--- config.mk ---
export PLATFORM = ihp-sg13g2
export DESIGN_NAME = mem_align_unit
export DESIGN_NICKNAME = d
export VERILOG_FILES = /design/src/rtl/mem_align_unit_pkg.sv /design/src/rtl/mem_lane_rotate.sv /design/src/rtl/mem_align_unit.sv
export SDC_FILE = /design/constraint.sdc
export NUM_CORES = 1
export LEC_CHECK = 0
export BUFFER_PORTS_ARGS = -buffer_cell sg13g2_buf_2
export CORE_ASPECT_RATIO = 1.1
export CORE_MARGIN = 20
export CORE_UTILIZATION = 46
export CTS_BUF_LIST = sg13g2_buf_8
export DETAILED_ROUTE_END_ITERATION = 7
export GPL_TIMING_DRIVEN = 0
export PLACE_DENSITY_LB_ADDON = 0.05
export SLEW_MARGIN = 20
export SYNTH_ARGS = -nofsm -noshare
export SYNTH_HDL_FRONTEND = slang
export SYNTH_HIERARCHICAL = 1
export SYNTH_SLANG_ARGS = --single-unit
--- constraint.sdc ---
create_clock -name clk -period 3.24 [get_ports clk]
set_clock_uncertainty 0.15 [all_clocks]
set_input_delay 0.648 -clock clk [delete_from_list [all_inputs] [get_ports clk]]
set_output_delay 0.648 -clock clk [all_outputs]
set_load 0.01 [all_outputs]
--- src/rtl/mem_align_unit_pkg.sv ---
// Shared width encodings, FSM state type and default window base for mem_align_unit.
// The ACC1 state exists only when MEM_ALIGN_SPLIT_EN is defined.
package mem_align_unit_pkg;

    localparam logic [1:0]  WIDTH_B = 2'b00;
    localparam logic [1:0]  WIDTH_H = 2'b01;
    localparam logic [1:0]  WIDTH_W = 2'b10;

    localparam logic [31:0] DEFAULT_BASE_ADDR = 32'h0000_1000;

`ifdef MEM_ALIGN_SPLIT_EN
    typedef enum logic [1:0] {
        StIdle = 2'd0,
        StAcc0 = 2'd1,
        StAcc1 = 2'd2,
        StResp = 2'd3
    } state_e;
`else
    typedef enum logic [1:0] {
        StIdle = 2'd0,
        StAcc0 = 2'd1,
        StResp = 2'd3
    } state_e;
`endif

    // Lanes touched by an access: [3:0] in the first word, [7:4] in the following word.
    function automatic logic [7:0] span_mask(input logic [1:0] width, input logic [1:0] lo);
        logic [7:0] base;
        case (width)
            WIDTH_B: base = 8'h01;
            WIDTH_H: base = 8'h03;
            default: base = 8'h0F;
        endcase
        return base << lo;
    endfunction

endpackage

--- src/rtl/mem_lane_rotate.sv ---
// Combinational byte rotator: rotates a 32-bit word left by amt_i byte lanes.
module mem_lane_rotate (
    input  logic [31:0] data_i,
    input  logic [1:0]  amt_i,
    output logic [31:0] data_o
);

    always_comb begin
        case (amt_i)
            2'd0:    data_o = data_i;
            2'd1:    data_o = {data_i[23:0], data_i[31:24]};
            2'd2:    data_o = {data_i[15:0], data_i[31:16]};
            default: data_o = {data_i[7:0],  data_i[31:8]};
        endcase
    end

endmodule

--- src/rtl/mem_align_unit.sv ---
// Byte-lane load/store alignment unit in front of four 8-bit lane RAMs.
// MEM_ALIGN_SPLIT_EN enables word-crossing accesses; otherwise misaligned accesses are rejected.
module mem_align_unit
    import mem_align_unit_pkg::*;
#(
    parameter logic [31:0] BASE_ADDR = DEFAULT_BASE_ADDR,
    parameter int unsigned LANE_AW   = 6
) (
    input  logic               clk,
    input  logic               rst,
    input  logic               req_valid,
    output logic               req_ready,
    input  logic               req_we,
    input  logic [1:0]         req_width,
    input  logic               req_sign,
    input  logic [31:0]        req_addr,
    input  logic [31:0]        req_wdata,
    output logic               rsp_valid,
    output logic               rsp_err,
    output logic [31:0]        rsp_rdata,
    output logic               mem_re,
    output logic [3:0]         mem_we,
    output logic [LANE_AW-1:0] mem_addr0,
    output logic [LANE_AW-1:0] mem_addr1,
    output logic [LANE_AW-1:0] mem_addr2,
    output logic [LANE_AW-1:0] mem_addr3,
    output logic [7:0]         mem_wdata0,
    output logic [7:0]         mem_wdata1,
    output logic [7:0]         mem_wdata2,
    output logic [7:0]         mem_wdata3,
    input  logic [7:0]         mem_rdata0,
    input  logic [7:0]         mem_rdata1,
    input  logic [7:0]         mem_rdata2,
    input  logic [7:0]         mem_rdata3
);

    localparam logic [32:0] WinBytes = 33'(4) << LANE_AW;

    state_e             state_q;
    logic               ready_q, valid_q, err_q, re_q;
    logic [3:0]         we_mask_q;
    logic [LANE_AW-1:0] addr_q;
    logic [31:0]        wdata_q;
    logic               is_store_q, sign_q;
    logic [1:0]         width_q, lo_q;
`ifdef MEM_ALIGN_SPLIT_EN
    logic [3:0]         next_mask_q;
    logic [31:0]        buf_q;
`endif

    logic [31:0] req_off, store_rot, live, merged, load_rot, load_ext;
    logic [1:0]  sz_m1, load_amt;
    logic [32:0] req_last;
    logic [7:0]  req_span;
    logic        req_reject;

    always_comb begin
        req_off = req_addr - BASE_ADDR;
        case (req_width)
            WIDTH_B: sz_m1 = 2'd0;
            WIDTH_H: sz_m1 = 2'd1;
            default: sz_m1 = 2'd3;
        endcase
        req_last   = {1'b0, req_off} + {31'b0, sz_m1};
        req_span   = span_mask(req_width, req_off[1:0]);
        req_reject = (req_width == 2'b11) || ({1'b0, req_off} >= WinBytes) ||
                     (req_last >= WinBytes);
`ifndef MEM_ALIGN_SPLIT_EN
        req_reject = req_reject || ((req_off[1:0] & sz_m1) != 2'b00);
`endif
    end

`ifndef MEM_ALIGN_SPLIT_EN
    logic unused_span_hi;
    assign unused_span_hi = ^req_span[7:4];
`endif

    mem_lane_rotate u_store_rot (
        .data_i (req_wdata),
        .amt_i  (req_off[1:0]),
        .data_o (store_rot)
    );

    // Lanes served by the second word arrive live; first-word lanes come from buf_q.
    assign live = {mem_rdata3, mem_rdata2, mem_rdata1, mem_rdata0};
    always_comb begin
        merged = live;
`ifdef MEM_ALIGN_SPLIT_EN
        if (next_mask_q != 4'b0000) begin
            for (int i = 0; i < 4; i++) begin
                if (!next_mask_q[i]) merged[8*i +: 8] = buf_q[8*i +: 8];
            end
        end
`endif
    end

    assign load_amt = 2'd0 - lo_q;

    mem_lane_rotate u_load_rot (
        .data_i (merged),
        .amt_i  (load_amt),
        .data_o (load_rot)
    );

    always_comb begin
        case (width_q)
            WIDTH_B: load_ext = {{24{sign_q & load_rot[7]}},  load_rot[7:0]};
            WIDTH_H: load_ext = {{16{sign_q & load_rot[15]}}, load_rot[15:0]};
            default: load_ext = load_rot;
        endcase
    end

    always_ff @(posedge clk) begin
        if (rst) begin
            state_q    <= StIdle;
            ready_q    <= 1'b1;
            valid_q    <= 1'b0;
            err_q      <= 1'b0;
            re_q       <= 1'b0;
            we_mask_q  <= 4'b0000;
            addr_q     <= '0;
            wdata_q    <= 32'b0;
            is_store_q <= 1'b0;
            sign_q     <= 1'b0;
            width_q    <= 2'b00;
            lo_q       <= 2'b00;
`ifdef MEM_ALIGN_SPLIT_EN
            next_mask_q <= 4'b0000;
            buf_q       <= 32'b0;
`endif
        end else begin
            unique case (state_q)
                StIdle: begin
                    if (req_valid) begin
                        ready_q    <= 1'b0;
                        is_store_q <= req_we;
                        sign_q     <= req_sign;
                        width_q    <= req_width;
                        lo_q       <= req_off[1:0];
`ifdef MEM_ALIGN_SPLIT_EN
                        next_mask_q <= req_span[7:4];
`endif
                        if (req_reject) begin
                            state_q <= StResp;
                            valid_q <= 1'b1;
                            err_q   <= 1'b1;
                        end else begin
                            state_q   <= StAcc0;
                            addr_q    <= req_off[LANE_AW+1:2];
                            re_q      <= !req_we;
                            we_mask_q <= req_we ? req_span[3:0] : 4'b0000;
                            wdata_q   <= req_we ? store_rot : 32'b0;
                        end
                    end
                end
                StAcc0: begin
                    state_q   <= StResp;
                    valid_q   <= 1'b1;
                    re_q      <= 1'b0;
                    we_mask_q <= 4'b0000;
`ifdef MEM_ALIGN_SPLIT_EN
                    if (next_mask_q != 4'b0000) begin
                        state_q   <= StAcc1;
                        valid_q   <= 1'b0;
                        re_q      <= re_q;
                        addr_q    <= addr_q + LANE_AW'(1);
                        we_mask_q <= is_store_q ? next_mask_q : 4'b0000;
                    end
`endif
                end
`ifdef MEM_ALIGN_SPLIT_EN
                StAcc1: begin
                    state_q   <= StResp;
                    valid_q   <= 1'b1;
                    re_q      <= 1'b0;
                    we_mask_q <= 4'b0000;
                    buf_q     <= live;
                end
`endif
                StResp: begin
                    state_q <= StIdle;
                    valid_q <= 1'b0;
                    err_q   <= 1'b0;
                    ready_q <= 1'b1;
                end
                default: state_q <= StIdle;
            endcase
        end
    end

    assign req_ready  = ready_q;
    assign rsp_valid  = valid_q;
    assign rsp_err    = err_q;
    assign rsp_rdata  = (state_q == StResp && !is_store_q && !err_q) ? load_ext : 32'b0;
    assign mem_re     = re_q;
    assign mem_we     = we_mask_q;
    assign mem_addr0  = addr_q;
    assign mem_addr1  = addr_q;
    assign mem_addr2  = addr_q;
    assign mem_addr3  = addr_q;
    assign mem_wdata0 = wdata_q[7:0];
    assign mem_wdata1 = wdata_q[15:8];
    assign mem_wdata2 = wdata_q[23:16];
    assign mem_wdata3 = wdata_q[31:24];

endmodule
; ---- After elaboration in Yosys (flattened, before gate mapping)
; Cells that the tools add are included.
[word_totals]
regBits = 54
inputBits = 103
output_inout_bits = 96
word_cells = 80
[op_classes]
add_sub_neg = 3
n_lt_le_gt_ge = 2
eq_ne = 12
shift = 1
mux = 23
bitwise = 4
n_reduce_logical = 23
[op_table]
columns = cell, n
row1 = $pmux 32 s3, 2
row2 = $mux 32, 2
row3 = $pmux 32 s2, 1
row4 = $add 32x2->33, 1
row5 = $ge 33x9->1 const B, 1
row6 = $ge 32x9->1 const B, 1
row7 = $sub 32x13->32 const B, 1
row8 = $pmux 4 s2, 2
row9 = $mux 4, 3
row10 = $reduce_and 3->1, 4
row11 = $eq 2x1->1 const B, 5
row12 = $logic_not 2->1, 5
row13 = $eq 2x2->1 const B, 4
row14 = $pmux 2 s2, 2
row15 = $shl 8x2->4, 1
row16 = $ne 2x2->1 const B, 3
row17 = $pmux 1 s2, 3
row18 = $reduce_bool 2->1, 3
row19 = $mux 1, 5
row20 = $mux 2, 2
row21 = $reduce_and 2->1, 2
row22 = $logic_not 1->1, 3
row23 = $logic_or 1x1->1, 3
row24 = $pmux 1 s3, 1
row25 = other kinds (6), 8

; ---- Longest topological paths before layout
; Gate-level depths: netlist (run 1).
[depth]
word_depth = 9
depth_mapped = 9
mapped_depth_nobuf = 5

; ---- By module
; Netlist (run 1), hierarchy kept.
[modules_own_cells]
columns = module, n_inst, cells_per_inst, area_per_inst_um2, seq_area_each_um2
row1 = mem_align_unit, 1, 353, 5599.2, 2645.4
row2 = mem_lane_rotate, 2, 40, 1476.9, 0.0

; ---- Worst setup path after synthesis (run 1)
; Ideal clock, no wire load.
[synth_timing]
path_type = input to output
startpoint = input mem_rdata1[7]
endpoint = output rsp_rdata[21]
t_arrival_ns = 1.402
required_ns = 2.442
slack_ns = 1.040
stages = 6
path_buffers = 2
path_cell_list = mux4_1 > nor2b_1 > o21ai_1 > buf_1 > buf_1 > a21oi_1
[synth_between]
elab_chain_cells = 4
word_cells_on_any_way = 5
classes_between = 3 x mux / 2 x bitwise
[synth_lines]
columns = item, line_no
row1 = "start, declared", mem_align_unit.sv:32  ; input logic [7:0] mem_rdata1,
row2 = $pmux 32 s3 *, mem_lane_rotate.sv:9  ; case (amt_i)
row3 = "$and 1x1->1, on equally long branches", "mem_align_unit.sv:108, mem_align_unit.sv:107"
row4 = $pmux 32 s2 *, mem_align_unit.sv:106  ; case (width_q)
row5 = $mux 32 *, mem_align_unit.sv:194  ; assign rsp_rdata = (state_q == StResp && !is_store_q && !err_q) ? load_ext : 32'b0;
row6 = "end, declared", mem_align_unit.sv:20  ; output logic [31:0] rsp_rdata,
; Mark *: on every way between the ends. The rest lies on a longest branch, timed or not.

; ---- Worst setup path in the final report (run 1)
[layout_timing]
startpoint = register lo_q[0]
endpoint = output rsp_rdata[26]
[layout_between]
elab_chain_cells = 6
word_cells_on_any_way = 9
classes_between = 1 x add/sub / 2 x eq/ne / 3 x mux / 2 x bitwise / 1 x reduce/logical
[layout_lines]
columns = item, line_no
row1 = "start, declared", mem_align_unit.sv:45  ; logic [1:0] width_q, lo_q;
row2 = "start signal, assigned", mem_align_unit.sv:139  ; lo_q <= req_off[1:0];
row3 = $sub 1x2->2 *, mem_align_unit.sv:97  ; assign load_amt = 2'd0 - lo_q;
row4 = "$eq 2x2->1, or another cell as far along", mem_lane_rotate.sv:9
row5 = $pmux 32 s3 *, mem_lane_rotate.sv:9
row6 = named net load_rot[15], mem_align_unit.sv:51  ; logic [31:0] req_off, store_rot, live, merged, load_rot, load_ext;
row7 = $and 1x1->1 *, mem_align_unit.sv:108  ; WIDTH_H: load_ext = {{16{sign_q & load_rot[15]}}, load_rot[15:0]};
row8 = $pmux 32 s2 *, mem_align_unit.sv:106
row9 = $mux 32 *, mem_align_unit.sv:194
; Mark *: on every way through the listed nets, which the timed path passes. The rest lies on a longest branch.

==> results of run 1 <==
power groups by stage:
stage | logic, mW | registers, mW | clock network, mW
after global placement | 0.343 | 0.928 | 0
after detailed placement | 0.363 | 0.928 | 0
after floorplan | 0.243 | 0.927 | 0
after global routing | 0.389 | 0.919 | 0.407
final | 0.365 | 0.919 | 0.369
after CTS | 0.364 | 0.919 | 0.382
layout by cell type, fill, tap and decap left out, drive strengths merged:
master,netlist,layout
nor2,5,5
mux2,37,37
buf,58,296
a22oi,1,1
nor3,7,7
or4,1,1
xor2,1,1
nand2,42,42
and2,48,48
inv,3,5
tiehi,1,54
mux4,64,64
o21ai,12,12
nor2b,35,35
dfrbpq,54,54
nor4,7,7
xnor2,1,1
a21o,2,2
a21oi,39,39
nand3,7,7
or2,3,3
or3,1,1
nand4,1,1
nand2b,3,3
logic make-up (layout without fill, tap and decap cells):
| logic type | count (synthesis) | after routing | synth area share |
|---|---|---|---|
| and+or+nand+nor | 160 | 160 | 0.164 |
| muxes | 101 | 101 | 0.364 |
| buffers and inverters | 61 | 301 | 0.100 |
| AOI/OAI and AO/OA | 54 | 54 | 0.0583 |
| DFF | 54 | 54 | 0.309 |
| xor gates and xnor gates | 2 | 2 | 0.00339 |
| other | 1 | 54 | 0.000849 |
worst max-delay path by stage:
| stage | start | cells after the start | endpoint |
|---|---|---|---|
| final | lo_q[0] | 11 | rsp_rdata[26] |
| after global placement | mem_rdata1[7] | 8 | rsp_rdata[28] |
| after floorplan | mem_rdata1[7] | 6 | rsp_rdata[21] |
| after CTS | lo_q[0] | 11 | rsp_rdata[28] |
| after global routing | lo_q[0] | 11 | rsp_rdata[29] |
| after detailed placement | lo_q[0] | 11 | rsp_rdata[28] |
critical path, cell delays in order, from the launching register on:
cell	delay [ps]
dfrbpq_1	240
buf_16	120
buf_16	70
buf_1	330
mux4_1	330
and2_1	90
o21ai_1	80
buf_1	180
buf_1	130
buf_1	170
a21oi_1	100
buf_2	100
per-stage QoR:
step | utilization | instances | area, µm² | total power, mW | setup WS [ps]
6_report | 0.617 | 726 | 11200 | 1.65 | 314
5_1_grt | 0.617 | 726 | 11200 | 1.71 | 179
4_1_cts | 0.617 | 726 | 11200 | 1.67 | 300
3_5_place_dp | 0.605 | 715 | 11000 | 1.29 | 506
3_3_place_gp | 0.592 | 683 | 10700 | 1.27 | 736
2_1_floorplan | - | 486 | 8940 | 1.17 | 1040
cell type report:
class / instances / area share
repair buffers: 229 / 0.181
inverters: 3 / 0.00146
tie cells: 54 / 0.0351
plain buffers: 58 / 0.0753
multi-input cells: 317 / 0.451
clock inverters: 2 / 0.000974
clock buffers: 9 / 0.0190
flip-flops and latches: 54 / 0.237
layer usage:
metal	up-vias	wire, µm
Metal4	0	391
Metal2	1902	12700
Metal1	2225	-
Metal5	-	0
Metal3	59	9330
sequential cells by signal (all words and copies together), names as in the netlist:
| register | count |
|---|---|
| rsp_valid | 1 |
| wdata_q | 32 |
| rsp_err | 1 |
| width_q | 2 |
| state_q | 2 |
| mem_addr0 | 6 |
| mem_we | 4 |
| is_store_q | 1 |
| lo_q | 2 |
| sign_q | 1 |
| req_ready | 1 |
| mem_re | 1 |
==> impl_metrics.yaml, run 1 <==
run_status:
  status: "finished, final reports clean"
flow_run:
  cap_viol_max_count: 0
floorplan:
  io-pin-count: 199
  die_w_um: 170
  core_um2: 18100
  rows: 37
  chipHeight_um: 183
  initial_utilization: 0.472
  die-area_um2: 31100
  tap-cell-count: 0
global_route:
  top_usage_layer: "Metal2"
  grt_pass1_wl_um: 32700
  use_metal4: 0.00161
  grt_pass1_vias: 4389
  overflow: 0
  use_metal3: 0.138
  antenna_found_initial: 0
  grtUsagemetal2: 0.258
  grtUsageTotal: 0.0959
  grt_max_degree: 9
drt:
  detail-route-antenna-nets: 0
  via_count: 4186
  drtPass1Iterations: 4
  via_per_inst: 5.77
  wl_per_cell_um: 30.8
  drc: 0
  drt_iter0_markers: 208
  drt_wl_total_um: 22400
min_path:
  holdCritPathClass: "register to register"
  hold-path-endpoint: "sign_q"
  min_path_cells: 2
  hp-start: "sign_q"
timing:
  drv_slew: 0
  tns_ps: 0
  rsz0062_at_grt: "no"
  fin_crit_sh: 0.903
  period_minus_slack_ps: 2930
  worst_slew_pin_slew_ps: 704
  slew-limit-headroom: 0.719
  drv_fanout: 0
  setup_viol_count_final: 0
  fin_hold_ws_ps: 147
  final_hold_viol_count: 0
  fmax_mhz: 342
pwr:
  switching_share: 0.194
  internal_power_mw: 1.33
  p_leak_nw: 507
  power_frac_clock: 0.223
  p_seq_frac: 0.556
  ir_drop_uv: 6320
  power.switching_mw: 0.321
  combinationalPowerShare: 0.221
  p_per_area_nw_per_um2: 148
final_layout:
  diodes: 0
  nFillCells: 971
  final_layout_size_suffix_gt1_frac: 0.313
  areaGrowthSynthToFinish_pct: 30.7
  seq_area_um2: 2650
  nets: 829
  multi_input_area_um2: 5040
critical_path:
  path_class: "register to output port"
  worstPathRequired_ps: 2440
  start_kind: "register"
  reg2reg_from: "state_q[1]"
  cp_max_fo: 8
  reg2reg_slack_ps: 1650
  r2r_cells: 6
  reg2reg_to: "wdata_q[12]"
  cp-end-kind: "output port"
  worst_ep_arrival_time_ps: 2130
clocking:
  clock_latency_ps: 180
  cts_resized: 0
  tritoncts: "built"
  cts_sinks: 54
  ctsHoldBuffers: 0
  clk_pin_slew_ps: 30
  clock_path_buffers: 2
  cts_setup_buffers: 0
  cts_htree_levels: 3
  numCtsBuffers: 9
  cts.root.buffer_cell: "buf_8"
logic_synthesis:
  yosys.area.top_type: "dfrbpq_1"
  synth.most_common_cell: "mux4_1"
  syn_avg_cell_area_um2: 19.8
  synth_area_um2: 8550
  ys_ff_latch: 54
  ys_warn_count: 5
  synth.distinct_cells: 29
  synth_cells: 433
  yosys_most_used_dff: "dfrbpq_1"
  ys_seq_area_frac: 0.309
  synth_common_cells: "64 x mux4_1, 54 x dfrbpq_1, 48 x and2_1, 41 x nand2_1"
  yosysTopAreaCellShare: 0.309
  synthTopCellsByArea: "dfrbpq_1 31%, mux4_1 29%, mux2_1 7.8%"
place:
  gp_congestion: 0.574
  portBuffers: 197
  hpwl_um: 18900
Power figures use the tool's default switching activity.
==> run 2: changes to the inputs <==
==> constraint.sdc (replaced) <==
create_clock -name clk -period 2.8 [get_ports clk]
set_clock_uncertainty 0.15 [all_clocks]
set_input_delay 0.56 -clock clk [delete_from_list [all_inputs] [get_ports clk]]
set_output_delay 0.56 -clock clk [all_outputs]
set_load 0.01 [all_outputs]
==> run 2 against run 1 <==
Final cell count stayed put. Worst setup slack got worse by 160 ps. Combinational power up 16%. Worst hold slack worse by 2.4 ps. Count of clock-buffer cells in the layout unchanged. Utilization is essentially flat. First-iteration DRC count is 13% lower. Non-clock buffer count stayed put. Critical path type unchanged. Largest power group unchanged. Highest routed layer unchanged.
==> impl_metrics.yaml, run 2 (synthesized netlist as in run 1, its figures left out) <==
run_status:
  status: "finished, final reports clean"
critical_path:
  critPathTopFamily: "buffers and inverters"
  path_class: "register to output port"
  worstPathRequired_ps: 2090
  path_depth: 12
  critPathSlowestCell: "dfrbpq_1"
  crit_buf_inv: 7
  cp_common_cell: "buf_2"
  worst_ep_arrival_time_ps: 1940
  cp_max_fo: 8
  cp_cell_sequence: "xor2_1, buf_8, buf_4, buf_2, mux4_1, and2_1, o21ai_1, buf_2, buf_1, buf_1, a21oi_1, buf_2"
  start_kind: "register"
  max_stage_delay_ps: 240
  cp-end-kind: "output port"
  r2r_cells: 6
timing:
  fin_crit_sh: 0.945
  tns_ps: 0
  drv_fanout: 0
  final_hold_viol_count: 0
  rsz0062_at_grt: "no"
  setup_viol_count_final: 0
  fmax_mhz: 378
  slew-limit-headroom: 0.712
  drv_slew: 0
  worst_slew_pin_slew_ps: 723
  period_minus_slack_ps: 2650
clocking:
  cts_htree_levels: 3
  cts_sinks: 54
  tritoncts: "built"
  clock_path_buffers: 2
  numCtsBuffers: 9
  cts_setup_buffers: 0
  clk_pin_slew_ps: 30
  clock_latency_ps: 180
  cts.root.buffer_cell: "buf_8"
drt:
  drt_wl_total_um: 22500
  via_per_inst: 5.82
  via_count: 4224
  detail-route-antenna-nets: 0
  drc: 0
  wl_per_cell_um: 30.9
  drt_iter0_markers: 182
  drtPass1Iterations: 4
floorplan:
  core_um2: 18100
  io-pin-count: 199
  tap-cell-count: 0
  die_w_um: 170
  rows: 37
  initial_utilization: 0.472
  die-area_um2: 31100
  chipHeight_um: 183
final_layout:
  largest_reg_flops: 32
  nets: 829
  finish.instance_area_um2: 11200
  diodes: 0
  final_layout_size_suffix_gt1_frac: 0.317
  areaGrowthSynthToFinish_pct: 30.8
  layout_commonest_cell: "buf_2"
  final_cell_mix: "200 x buf_2, 68 x buf_1, 64 x mux4_1, 54 x dfrbpq_1, 54 x tiehi"
  nFillCells: 971
  largest-register: "wdata_q"
global_route:
  grtUsageTotal: 0.0959
  antenna_found_initial: 0
  overflow: 0
  grt_pass1_wl_um: 32700
  grt_pass1_vias: 4386
  grt_max_degree: 9
place:
  gp_congestion: 0.574
  placed_area_um2: 11000
  portBuffers: 197
  hpwl_um: 18900
pwr:
  finalPower_mw: 1.91
  internal_power_mw: 1.54
  p_seq_frac: 0.555
  power.switching_mw: 0.374
  power_frac_clock: 0.224
  ir_drop_uv: 7310
  p_leak_nw: 507
  switching_share: 0.195
  combinationalPowerShare: 0.221
  p_per_area_nw_per_um2: 171
flow_run:
  cap_viol_max_count: 0
min_path:
  min_path_cells: 2
  holdCritPathClass: "register to register"
-- run 2: changes by cell type in the layout (fill, tap and decap cells not counted) --
cell	delta
buf_1	-3
buf_2	+3
-- run 2: worst paths after layout --
path	startpoint	endpoint	slack, ps
max	lo_q[0]	rsp_rdata[26]	150
min	sign_q	sign_q	140
max reg2reg	state_q[1]	wdata_q[12]	1210
min reg2reg	sign_q	sign_q	140
-- run 2: worst reg2reg max path: stages, from the launching register on --
cell      delay, ps
dfrbpq_1        200
nand2b_1        160
nor2_1          260
nand2_2         200
buf_4           140
buf_1           190
mux2_1          180
-- run 2: power by group through the flow --
stage	logic (mW)	registers [mW]	clock network [mW]
floorplan	0.281	1.07	0
global placement	0.397	1.07	0
detailed placement	0.420	1.07	0
CTS	0.421	1.06	0.443
global route	0.450	1.06	0.471
finish	0.423	1.06	0.428
-- run 2: area by class of cell --
type                       instances  area, µm²  share of cell area
sequential                        54       2650               0.236
buffer                            58        844              0.0754
clock inverter                     2       10.9            0.000973
clock buffer                       9        212              0.0190
tie                               54        392              0.0350
timing repair buffer             229       2020               0.181
multi-input combinational        317       5040               0.451
inverter                           3       16.3             0.00146
-- run 2: what timing repair did --
item / 4_1_cts / 5_1_grt
endpoints found under the setup margin: 8 / 8
pin swaps: 0 / 0
hold buffers: 0 / 0
gates resized for setup: 2 / 1
-- run 2: routing by layer --
metal   routed length [µm]  up-vias  global-route usage
Metal5                   0        -                   0
Metal4                 367        0             0.00161
Metal3                9330       64               0.138
Metal2               12800     1940               0.259
Metal1                   -     2220                   -
-- run 2: per-stage QoR --
step,worst slack [ps],cells,hold WS (ps),util
finish,154,726,144,0.617
detailed placement,154,715,139,0.605
floorplan,776,486,126,-
global placement,472,683,136,0.592
CTS,84.8,726,148,0.617
global route,17.1,726,165,0.617
==> run 3: changes to the inputs <==
==> constraint.sdc (replaced) <==
create_clock -name clk -period 2.5 [get_ports clk]
set_clock_uncertainty 0.15 [all_clocks]
set_input_delay 0.5 -clock clk [delete_from_list [all_inputs] [get_ports clk]]
set_output_delay 0.5 -clock clk [all_outputs]
set_load 0.01 [all_outputs]
==> run 3 against run 2 <==
Sequential power is 12% higher. Total power grew 12%. Sequential share of layout area fell by 0.087 points. Largest cell class unchanged.
==> impl_metrics.yaml, run 3 (synthesized netlist as in run 1, its figures left out) <==
final_layout:
  final_util: 0.620
  layout_commonest_cell: "buf_2"
  final_layout_size_suffix_gt1_frac: 0.319
  finish.instance_area_um2: 11200
  nets: 831
  largest_reg_flops: 32
  seq_area_um2: 2650
  nFillCells: 971
  areaGrowthSynthToFinish_pct: 31.4
  diodes: 0
  multi_input_area_um2: 5040
  final_cell_mix: "197 x buf_2, 69 x buf_1, 64 x mux4_1, 54 x tiehi, 53 x dfrbpq_1"
  largest-register: "wdata_q"
critical_path:
  path_class: "register to output port"
  cp_max_fo: 8
  worstPathRequired_ps: 1850
  cp-end-kind: "output port"
  start_kind: "register"
  worst_ep_arrival_time_ps: 1710
  r2r_cells: 6
drt:
  detail-route-antenna-nets: 0
  drt_wl_total_um: 22500
  via_per_inst: 5.78
  via_count: 4211
  wl_per_cell_um: 30.9
  drtPass1Iterations: 4
  drt_iter0_markers: 193
  drc: 0
clocking:
  cts_htree_levels: 3
  clk_pin_slew_ps: 30
  cts_sinks: 54
  tritoncts: "built"
  cts.root.buffer_cell: "buf_8"
  clock_path_buffers: 2
  numCtsBuffers: 9
  clock_latency_ps: 180
  ctsHoldBuffers: 0
place:
  pre_cts_slack_ps: -86.3
  portBuffers: 197
  gp_congestion: 0.574
  placed_area_um2: 11000
  hpwl_um: 18900
min_path:
  holdCritPathClass: "register to register"
  min_path_cells: 2
global_route:
  grt_pass1_wl_um: 32700
  grt_pass1_vias: 4387
  grtUsageTotal: 0.0958
  antenna_found_initial: 0
  overflow: 0
  grt_max_degree: 9
timing:
  drv_fanout: 0
  fin_crit_sh: 0.945
  slew-limit-headroom: 0.730
  fin_hold_ws_ps: 147
  final_hold_viol_count: 0
  setup_viol_count_final: 0
  drv_slew: 0
  rsz0062_at_grt: "no"
  worst_slew_pin_slew_ps: 677
  fmax_mhz: 423
  tns_ps: 0
  setup_slack_ps: 136
  period_minus_slack_ps: 2360
floorplan:
  chipHeight_um: 183
  core_um2: 18100
  io-pin-count: 199
  tap-cell-count: 0
  die_w_um: 170
  initial_utilization: 0.472
  rows: 37
  die-area_um2: 31100
pwr:
  p_leak_nw: 505
  p_per_area_nw_per_um2: 191
  ir_drop_uv: 8200
flow_run:
  cap_viol_max_count: 0
run_status:
  status: "finished, final reports clean"
run 3: cell count changes in the layout (fill, tap and decap cells not counted):
cell / previous run / this run
buf_2: 200 / 197
buf_4: 7 / 10
buf_1: 68 / 69
buf_8: 13 / 14
dfrbpq_1: 54 / 53
dfrbpq_2: 0 / 1
run 3: layout make-up:
cell class / instances / share of cell area
multi-input combinational: 317 / 0.449
sequential: 54 / 0.236
timing repair buffer: 231 / 0.184
buffer: 58 / 0.0756
tie: 54 / 0.0349
clock buffer: 9 / 0.0189
inverter: 3 / 0.00145
clock inverter: 2 / 0.000969
run 3: timing repair:
| item | 4_1_cts | 5_1_grt |
|---|---|---|
| setup buffers | 0 | 2 |
| setup endpoints to repair | 10 | 8 |
| gates resized for setup | 6 | 4 |
| pin swaps | 0 | 1 |
run 3: critical path, cell delays in order (launching register included):
cell      delay [ps]
dfrbpq_2         220
buf_16            90
buf_8             70
buf_1            230
mux4_1           200
nor2b_1           90
o21ai_1          100
buf_4            130
buf_1            110
buf_4            130
a21oi_1           60
buf_2            100
run 3: path summary, 6_finish.rpt:
kind / startpoint / end / slack (ps)
setup reg to reg: state_q[1] / wdata_q[12] / 910
hold reg to reg: sign_q / sign_q / 150
setup / recovery: lo_q[0] / rsp_rdata[26] / 140
hold / removal: sign_q / sign_q / 150
run 3: metal layers:
metal,vias up,GRT usage,wire length [µm]
Metal3,60,0.138,9330
Metal5,-,0,0
Metal2,1924,0.258,12800
Metal4,0,0.00161,386
Metal1,2227,-,-
run 3: where the power goes:
part | total, mW | internal [mW] | switching [mW]
Combinational | 0.478 | 0.278 | 0.200
Sequential | 1.19 | 1.18 | 0.00726
Clock | 0.479 | 0.267 | 0.211
Total | 2.15 | 1.73 | 0.418
run 3: through the flow:
stage,power (mW),instances
3_5_place_dp,1.67,715
5_1_grt,2.23,728
2_1_floorplan,1.52,486
4_1_cts,2.16,726
3_3_place_gp,1.65,683
6_report,2.15,728
